[src/rtl/uart_rx.sv]
// uart_rx: 16x-oversampled UART receiver. Recovers 1-start / DATA_BITS /
// optional parity / STOP_BITS frames from an asynchronous serial line and
// presents each word with a one-cycle valid pulse and parity/framing flags.
module uart_rx #(
  parameter int   DATA_BITS   = 8,
  parameter logic PARITY_EN   = 1'b1,
  parameter logic PARITY_TYPE = 1'b0,
  parameter int   STOP_BITS   = 1
) (
  input  logic                 clk,
  input  logic                 rst_n,
  input  logic                 tick_16x,
  input  logic                 rx_in,
  output logic [DATA_BITS-1:0] rx_data,
  output logic                 rx_valid,
  output logic                 parity_err,
  output logic                 frame_err,
  output logic                 rx_busy
);

  typedef enum logic [2:0] {
    S_IDLE   = 3'd0,
    S_START  = 3'd1,
    S_DATA   = 3'd2,
    S_PARITY = 3'd3,
    S_STOP1  = 3'd4,
    S_STOP2  = 3'd5,
    S_BREAK  = 3'd6
  } state_e;

  localparam logic [3:0] BIT_LAST = 4'(DATA_BITS - 1);

  state_e               state_q, state_d;
  logic                 rx_meta_q, rx_s_q;
  logic [3:0]           tick_cnt_q, tick_cnt_d;
  logic [3:0]           bit_cnt_q, bit_cnt_d;
  logic [DATA_BITS-1:0] shift_q, shift_d;
  logic                 perr_rec_q, perr_rec_d;
  logic                 ferr_rec_q, ferr_rec_d;
  logic [DATA_BITS-1:0] rx_data_q, rx_data_d;
  logic                 rx_valid_q, rx_valid_d;
  logic                 parity_err_q, parity_err_d;
  logic                 frame_err_q, frame_err_d;
  logic                 ferr_now;
  logic                 complete;

  // Two-flop synchronizer; idles high so reset does not look like a start bit.
  always_ff @(posedge clk or negedge rst_n) begin
    if (!rst_n) begin
      rx_meta_q <= 1'b1;
      rx_s_q    <= 1'b1;
    end else begin
      rx_meta_q <= rx_in;
      rx_s_q    <= rx_meta_q;
    end
  end

  // Next-state and datapath decisions; nothing but the synchronizer moves between ticks.
  always_comb begin
    state_d      = state_q;
    tick_cnt_d   = tick_cnt_q;
    bit_cnt_d    = bit_cnt_q;
    shift_d      = shift_q;
    perr_rec_d   = perr_rec_q;
    ferr_rec_d   = ferr_rec_q;
    rx_data_d    = rx_data_q;
    rx_valid_d   = 1'b0;
    parity_err_d = parity_err_q;
    frame_err_d  = frame_err_q;
    ferr_now     = ferr_rec_q;
    complete     = 1'b0;

    case (state_q)
      S_IDLE: begin
        if (tick_16x && !rx_s_q) begin
          state_d    = S_START;
          tick_cnt_d = 4'd0;
          perr_rec_d = 1'b0;
          ferr_rec_d = 1'b0;
        end
      end
      S_START: begin
        if (tick_16x) begin
          tick_cnt_d = tick_cnt_q + 4'd1;
          // Centre of the start bit: a high line here was only a glitch.
          if (tick_cnt_q == 4'd7) begin
            if (rx_s_q) begin
              state_d = S_IDLE;
            end else begin
              state_d    = S_DATA;
              tick_cnt_d = 4'd0;
              bit_cnt_d  = 4'd0;
            end
          end
        end
      end
      S_DATA: begin
        if (tick_16x) begin
          // 4-bit counter wraps 15 -> 0, which restarts the next bit period.
          tick_cnt_d = tick_cnt_q + 4'd1;
          if (tick_cnt_q == 4'd15) begin
            shift_d   = {rx_s_q, shift_q[DATA_BITS-1:1]};
            bit_cnt_d = bit_cnt_q + 4'd1;
            if (bit_cnt_q == BIT_LAST) begin
              state_d = PARITY_EN ? S_PARITY : S_STOP1;
            end
          end
        end
      end
      S_PARITY: begin
        if (tick_16x) begin
          tick_cnt_d = tick_cnt_q + 4'd1;
          if (tick_cnt_q == 4'd15) begin
            perr_rec_d = rx_s_q != (PARITY_TYPE ? ~^shift_q : ^shift_q);
            state_d    = S_STOP1;
          end
        end
      end
      S_STOP1: begin
        if (tick_16x) begin
          tick_cnt_d = tick_cnt_q + 4'd1;
          if (tick_cnt_q == 4'd15) begin
            ferr_now   = ferr_rec_q | ~rx_s_q;
            ferr_rec_d = ferr_now;
            // A bad first stop bit ends the frame now so the break detector takes over.
            if (STOP_BITS == 2 && !ferr_now) begin
              state_d = S_STOP2;
            end else begin
              complete = 1'b1;
            end
          end
        end
      end
      S_STOP2: begin
        if (tick_16x) begin
          tick_cnt_d = tick_cnt_q + 4'd1;
          if (tick_cnt_q == 4'd15) begin
            ferr_now   = ferr_rec_q | ~rx_s_q;
            ferr_rec_d = ferr_now;
            complete   = 1'b1;
          end
        end
      end
      S_BREAK: begin
        // Hold here while the line stays low so a break yields a single frame.
        if (tick_16x && rx_s_q) begin
          state_d = S_IDLE;
        end
      end
      default: begin
        state_d = S_IDLE;
      end
    endcase

    // Completion lands at the stop-bit centre, leaving half a bit to catch the next start.
    if (complete) begin
      rx_data_d    = shift_q;
      parity_err_d = PARITY_EN & perr_rec_q;
      frame_err_d  = ferr_now;
      rx_valid_d   = 1'b1;
      tick_cnt_d   = 4'd0;
      state_d      = ferr_now ? S_BREAK : S_IDLE;
    end
  end

  // State, counters and output registers.
  always_ff @(posedge clk or negedge rst_n) begin
    if (!rst_n) begin
      state_q      <= S_IDLE;
      tick_cnt_q   <= 4'd0;
      bit_cnt_q    <= 4'd0;
      shift_q      <= '0;
      perr_rec_q   <= 1'b0;
      ferr_rec_q   <= 1'b0;
      rx_data_q    <= '0;
      rx_valid_q   <= 1'b0;
      parity_err_q <= 1'b0;
      frame_err_q  <= 1'b0;
    end else begin
      state_q      <= state_d;
      tick_cnt_q   <= tick_cnt_d;
      bit_cnt_q    <= bit_cnt_d;
      shift_q      <= shift_d;
      perr_rec_q   <= perr_rec_d;
      ferr_rec_q   <= ferr_rec_d;
      rx_data_q    <= rx_data_d;
      rx_valid_q   <= rx_valid_d;
      parity_err_q <= parity_err_d;
      frame_err_q  <= frame_err_d;
    end
  end

  assign rx_data    = rx_data_q;
  assign rx_valid   = rx_valid_q;
  assign parity_err = parity_err_q;
  assign frame_err  = frame_err_q;
  assign rx_busy    = (state_q != S_IDLE);

endmodule

[config.mk]
export PLATFORM = ihp-sg13g2
export DESIGN_NAME = uart_rx
export DESIGN_NICKNAME = d
export VERILOG_FILES = /design/src/rtl/uart_rx.sv
export SDC_FILE = /design/constraint.sdc
export NUM_CORES = 1
export LEC_CHECK = 0
export ABC_AREA = 1
export BUFFER_PORTS_ARGS = -buffer_cell sg13g2_buf_2
export CAP_MARGIN = 20
export CORE_UTILIZATION = 50
export DETAILED_ROUTE_END_ITERATION = 10
export PLACE_DENSITY = 0.72
export REMOVE_ABC_BUFFERS = 1
export SLEW_MARGIN = 10
export SYNTH_ARGS = -nofsm -noshare
export SYNTH_HDL_FRONTEND = slang
export SYNTH_SLANG_ARGS = --single-unit
[constraint.sdc]
create_clock -name clk -period 2.3 [get_ports clk]
set_input_delay 0.23 -clock clk [delete_from_list [all_inputs] [get_ports clk]]
set_output_delay 0.23 -clock clk [all_outputs]
set_load 0.01 [all_outputs]
==> results.tsv, run 1 <==
stage	metric	value	unit
status	status	finished clean	
run	number of max-cap violations	0	
floorplanning	Placeable Area	0.005951	mm^2
timing	clk_skew	0.002976	ns
critical_path	worst path cell trace	nand3_1 -> nor2_2 -> nand2_2 -> nor2_2 -> buf_1 -> buf_1 -> nor2_1 -> a21oi_1	
clocking	Root Driver	buf_4	
clocking	clock-pin slew on the worst setup and hold paths	0.04	ns
critical_path	CP Buf/Inv Count	2	
critical_path	Critical Path Fanout Max	8	
critical_path	Crit-path slowest cell	dfrbpq_1	
global_route	vias in the first global route	1360	
clocking	post-CTS sizing	0	
synth	Top FF cell, synth	dfrbpq_1	
pwr	total design power	1.552	mW
timing	fmax	0.6965	GHz
floorplanning	I/O pin cnt	16	
synth	syn avg cell area	15.86	um^2
critical_path	required time of the critical path	2.40	ns
pwr	pwr dens	457.6	mW/mm^2
timing	final hold viol count	0	
synth	post-synth top area cell	dfrbpq_1	
global_route	Tot GR Track Use	5.317	%
timing	post-route setup TNS	0	ns
global_route	aggregate global routing overflow	0	
finish	layout cell share with drive strength beyond 1	16.81	%
finish	post-route cell area	0.003391	mm^2
timing	RSZ-0062 raised after global routing	no	
clocking	TritonCTS Buffers	9	
clocking	CTS tree	done	
timing	Max-slew headroom	88.44	%
timing	fin crit period	1.436	ns
clocking	Max Buffers Root-to-Sink	2	
min_path	min-delay worst type	primary input to flip-flop	
synth	synth unique cells	26	
clocking	Clk Latency, worst-skew pair	0.22	ns
clocking	CTS HTree Levels	3	
finish	nets@finish	232	
floorplanning	Die Y	114.3	um
synth	flops & latches, synth	34	
drt	Residual DRC	0	
synth	Area contributors post-synth	dfrbpq_1 (53%), nand2_1 (8.1%), o21ai_1 (6.4%)	
clocking	setup bufs post-CTS	0	
timing	pins over their fanout limit	0	
critical_path	delay-heaviest family, CP	simple AND/OR/NAND/NOR gates	
critical_path	R2R setup slack	0.86	ns
floorplanning	Well Taps	0	
critical_path	crit path kind	flip-flop to flip-flop	
synth	post-synthesis sequential area ratio	53.03	%
placement	Port Buffer Count	15	
clocking	hold buffers post-CTS	0	
drt	vias per cell	5.573	
drt	Post-Route WL	4.384	mm
synth	top-area cell type share of the netlist area	53.03	%
global_route	largest net degree at the start of global routing	9	
critical_path	CP peak stage delay	0.22	ns
drt	Metal3 routed WL	1.948	mm
synth	cell with the most instances after synthesis	nand2_1	
pwr	leak pwr	177.9	nW
min_path	depth of the worst hold-timing path	2	
finish	Antenna diodes	0	
synth	list of most frequent post-synthesis cells	nand2_1 (35), dfrbpq_1 (34), inv_1 (25)	
floorplanning	initial core utilization	52.77	%
global_route	first-pass GRT wire length	7.423	mm
drt	Iter 0 DRT Violations	55	
critical_path	nature of the critical path startpoint	flip-flop	
critical_path	Crit path arrival time	1.53	ns
drt	Avg WL per Cell	18.90	um
drt	post-route ant nets	0	
pwr	Worst IR Drop VDD	7101	uV
drt	Metal4 Wirelength	28	um
finish	Layout Area Growth over Synthesis	7.972	%
timing	Final Cycle Share	62.43	%
critical_path	crit end category	flip-flop	
floorplanning	row cnt	20	
clocking	CTS sink cnt	34	
critical_path	Crit path depth	8	
drt	Via Count	1293	
floorplanning	Die Wd	114.3	um
synth	yosys warns	1	
critical_path	R2R cell count	8	
synth	Mapped Area	0.003141	mm^2
timing	Least-Margin Pin Slew	0.2899	ns
floorplanning	DIE AREA	0.01305	mm^2
placement	dpl cell area	0.003228	mm^2
placement	dpl hpwl	3.384	mm
global_route	antenna violations before repair	0	
synth	Syn Inst Count	198	
drt	DR pass1 iterations	4	
placement	GP Congestion	0.4480	
timing	count of final setup violators	0	
drt	WL Metal2	2.408	mm
timing	fin. max-slew vios	0	
-- metal layers --
| metal | up-vias | part of all wire [%] | GRT usage (%) |
|---|---|---|---|
| Metal4 | 0 | 0.64 | 0 |
| Metal2 | 558 | 55 | 13.70 |
| Metal5 | - | 0 | 0 |
| Metal1 | 725 | - | - |
| Metal3 | 10 | 44 | 8.220 |
-- per-stage QoR --
step | hold WS, ns | setup slack (ns) | utilization, % | std cells
final | 0.1145 | 0.8642 | 56.98 | 232
after global routing | 0.08820 | 0.6976 | 56.98 | 232
after CTS | 0.1061 | 0.8799 | 56.98 | 232
after detailed placement | 0.1858 | 0.8874 | 54.24 | 217
after global placement | 0.1842 | 0.9589 | 54.24 | 217
after floorplan | 0.1836 | 1.168 | - | 192
-- power by group --
part | internal, mW | switching (mW) | total [mW]
Sequential | 0.909 | 0.0485 | 0.958
Combinational | 0.115 | 0.190 | 0.305
Clock | 0.151 | 0.138 | 0.289
Total | 1.18 | 0.376 | 1.55
-- cells by family (layout without fill, tap and decap cells) --
| family | Yosys count | count (layout) | share of synthesized area, % |
|---|---|---|---|
| xor gates and xnor gates | 8 | 8 | 3.697 |
| DFF | 34 | 34 | 53.03 |
| buffers and inverters | 31 | 65 | 8.203 |
| muxes | 2 | 2 | 1.271 |
| AOI/OAI and AO/OA | 40 | 40 | 11.90 |
| and+or+nand+nor | 83 | 83 | 21.90 |
-- layout by cell type (no fill, tap or decap) --
cell type,instances
a21oi_2,1
nor2_2,6
nand2b_1,2
buf_4,9
nand2_1,35
nand4_1,1
buf_1,10
nor2b_1,1
nor2_1,23
nand2b_2,2
nor3_2,1
buf_2,15
nand3b_1,1
nand2_2,3
inv_1,31
dfrbpq_1,34
a21oi_1,15
a21o_1,1
mux2_2,2
xor2_1,3
nor3_1,2
xnor2_1,5
nand3_1,6
a22oi_1,1
o21ai_1,22
-- layout make-up --
type | count | area [um^2]
Clock buffer | 9 | 130.6
Timing Repair Buffer | 25 | 208.7
Clock inverter | 6 | 32.66
Sequential cell | 34 | 1666
Inverter | 25 | 136.1
Multi-Input combinational cell | 133 | 1217
Fill cell | 315 | 2560
-- registers in the layout, summed over array words and instances (netlist names) --
signal,count
frame_err,1
parity_err,1
rx_valid,1
rx_meta_q,1
shift_q,8
rx_s_q,1
tick_cnt_q,4
state_q,3
bit_cnt_q,4
rx_data,8
ferr_rec_q,1
perr_rec_q,1
-- worst register-to-register path, delay by kind of cell (launching register included) --
kind / cells / stage delay, ns
and+or+nand+nor: 5 / 0.60
buffers and inverters: 2 / 0.40
DFF: 1 / 0.22
AOI/OAI and AO/OA: 1 / 0.07
-- final timing paths --
check,from,to
worst max register to register,tick_cnt_q[1],rx_data[7]
worst max-delay path,tick_cnt_q[1],rx_data[7]
worst min register to register,rx_meta_q,rx_s_q
worst min-delay path,rx_in,rx_meta_q
min in group asynchronous,rst_n,rx_valid
max in group asynchronous,rst_n,rx_data[3]
Power figures use the tool's default switching activity.
==> run 2, diff against run 1 <==
clock period = 1.46 ns   (was 2.3 ns; I/O delays follow)
==> run 2 against run 1 <==
Effect of this change:
- worst setup slack worse by 0.69 ns
- first-iteration DRC count down 38%
- critical path depth down 1
- largest power group unchanged
- highest routed layer unchanged
- via count up 1.1%
- critical endpoint unchanged
- combinational power up 59%
- sequential share of layout area down 0.24 points
- flip-flop and latch count unchanged
- cell count up 0.86%
- non-clock buffer count up 2
- routed wire length up 3.6%
- worst hold slack worse by 0.084 ns
- critical path type unchanged
- utilization up 0.27 points
==> results.tsv, run 2 (synthesis results as in run 1) <==
stage	metric	value	unit	change
floorplanning	DIE AREA	0.01305	mm^2	unchanged
min_path	min-delay worst type	primary input to flip-flop		unchanged
timing	Least-Margin Pin Slew	0.2809	ns	was 0.2899 ns
floorplanning	Placeable Area	0.005951	mm^2	unchanged
drt	vias per cell	5.585		was 5.573
timing	Max-slew headroom	88.80	%	was 88.44%
global_route	Metal4 GRT Util	0	%	unchanged
pwr	leak pwr	173.4	nW	was 177.9 nW
clocking	hold buffers post-CTS	0		unchanged
critical_path	required time of the critical path	1.55	ns	was 2.40 ns
clocking	post-CTS sizing	0		unchanged
finish	layout cell share with drive strength beyond 1	17.09	%	was 16.81%
global_route	vias in the first global route	1311		was 1360
critical_path	worst path cell trace	nand3_1 -> nor2_2 -> nand2_2 -> nor2_2 -> buf_1 -> nor2_1 -> a21oi_1		was nand3_1 -> nor2_2 -> nand2_2 -> nor2_2 -> buf_1 -> buf_1 -> nor2_1 -> a21oi_1
critical_path	crit path kind	flip-flop to flip-flop		unchanged
pwr	Worst IR Drop VDD	6175	uV	was 7101 uV
floorplanning	Die Y	114.3	um	unchanged
global_route	largest net degree at the start of global routing	9		unchanged
clocking	Clk Latency, worst-skew pair	0.22	ns	about the same
critical_path	Crit-path slowest cell	buf_1		was dfrbpq_1
critical_path	Crit path arrival time	1.38	ns	was 1.53 ns
floorplanning	Die Wd	114.3	um	unchanged
clocking	Root Driver	buf_4		unchanged
global_route	routing usage on Metal2	13.33	%	was 13.70%
timing	Final Cycle Share	88.11	%	was 62.43%
placement	Port Buffer Count	15		unchanged
finish	nets@finish	234		was 232
critical_path	R2R setup slack	0.17	ns	was 0.86 ns
timing	fin crit period	1.286	ns	was 1.436 ns
floorplanning	initial core utilization	52.77	%	unchanged
clocking	Max Buffers Root-to-Sink	2		unchanged
timing	RSZ-0062 raised after global routing	no		unchanged
drt	Avg WL per Cell	19.41	um	was 18.90 um
status	status	finished clean		unchanged
global_route	first-pass GRT wire length	7.365	mm	was 7.423 mm
drt	post-route ant nets	0		unchanged
pwr	pwr dens	720.4	mW/mm^2	was 457.6 mW/mm^2
drt	Residual DRC	0		unchanged
timing	fmax	0.7773	GHz	was 0.6965 GHz
floorplanning	Well Taps	0		unchanged
drt	Post-Route WL	4.541	mm	was 4.384 mm
global_route	gr busiest metal	Metal2		unchanged
global_route	Tot GR Track Use	5.276	%	was 5.317%
drt	Via Count	1307		was 1293
timing	Setup WS post-layout	0.1735	ns	was 0.8642 ns
clocking	CTS sink cnt	34		unchanged
critical_path	CP Buf/Inv Count	1		was 2
clocking	setup bufs post-CTS	0		unchanged
timing	fin. max-slew vios	0		unchanged
timing	pins over their fanout limit	0		unchanged
drt	Iter 0 DRT Violations	34		was 55
run	number of max-cap violations	0		unchanged
clocking	CTS tree	done		unchanged
critical_path	delay-heaviest family, CP	simple AND/OR/NAND/NOR gates		unchanged
critical_path	Critical Path Fanout Max	8		unchanged
critical_path	nature of the critical path startpoint	flip-flop		unchanged
timing	clk_skew	0.005560	ns	was 0.002976 ns
finish	Antenna diodes	0		unchanged
global_route	aggregate global routing overflow	0		unchanged
clocking	TritonCTS Buffers	9		unchanged
critical_path	crit end category	flip-flop		unchanged
global_route	antenna violations before repair	0		unchanged
finish	Layout Area Growth over Synthesis	8.492	%	was 7.972%
pwr	total design power	2.455	mW	was 1.552 mW
timing	count of final setup violators	0		unchanged
clocking	clock-pin slew on the worst setup and hold paths	0.04	ns	about the same
floorplanning	row cnt	20		unchanged
placement	Placement Setup Slack	0.2308	ns	was 0.8874 ns
clocking	CTS HTree Levels	3		unchanged
timing	final hold viol count	0		unchanged
placement	GP Congestion	0.4513		was 0.4480
floorplanning	I/O pin cnt	16		unchanged
timing	post-route setup TNS	0	ns	unchanged
critical_path	most frequent cell on the critical path	nor2_2		
global_route	grt Metal3 use	8.362	%	was 8.220%
critical_path	CP peak stage delay	0.22	ns	about the same
drt	DR pass1 iterations	4		unchanged
placement	dpl hpwl	3.359	mm	was 3.384 mm
finish	commonest non-fill, non-tap cell in the layout	nand2_1		unchanged
finish	most frequent cells in the layout	nand2_1 (35), dfrbpq_1 (34), inv_1 (31)		unchanged
## run 2: cell type report
cell class | instances | area, um^2
sequential | 34 | 1666
timing repair buffer | 27 | 225.0
clock buffer | 9 | 130.6
inverter | 25 | 136.1
multi-input combinational | 133 | 1217
clock inverter | 6 | 32.66
fill | 328 | 2544
## run 2: path summary, 6_finish.rpt
path	from	endpoint	cells past startpoint
setup / recovery	tick_cnt_q[0]	rx_data[7]	7
hold reg to reg	rx_meta_q	rx_s_q	0
max in group asynchronous	rst_n	shift_q[5]	2
hold / removal	rx_in	rx_meta_q	2
setup reg to reg	tick_cnt_q[0]	rx_data[7]	7
min in group asynchronous	rst_n	state_q[2]	1
## run 2: stage by stage
stage	util [%]	instance area, um^2	hold WS (ns)	cells
after floorplan	-	3019	0.1836	192
after global placement	54.51	3244	0.1839	219
after detailed placement	54.51	3244	0.1842	219
after CTS	57.26	3407	0.02515	234
after global routing	57.26	3407	0.01951	234
final	57.26	3407	0.03098	234
## run 2: power by group
part           internal (mW)  switching [mW]
sequential              1.43          0.0786
clock                  0.238           0.222
combinational          0.182           0.302
total                   1.85           0.603
## run 2: routing by layer
| metal | vias up | share of wire [%] | wire length, um |
|---|---|---|---|
| Metal1 | 726 | - | - |
| Metal5 | - | 0 | 0 |
| Metal2 | 575 | 54 | 2436 |
| Metal3 | 6 | 46 | 2082 |
| Metal4 | 0 | 0.46 | 21 |
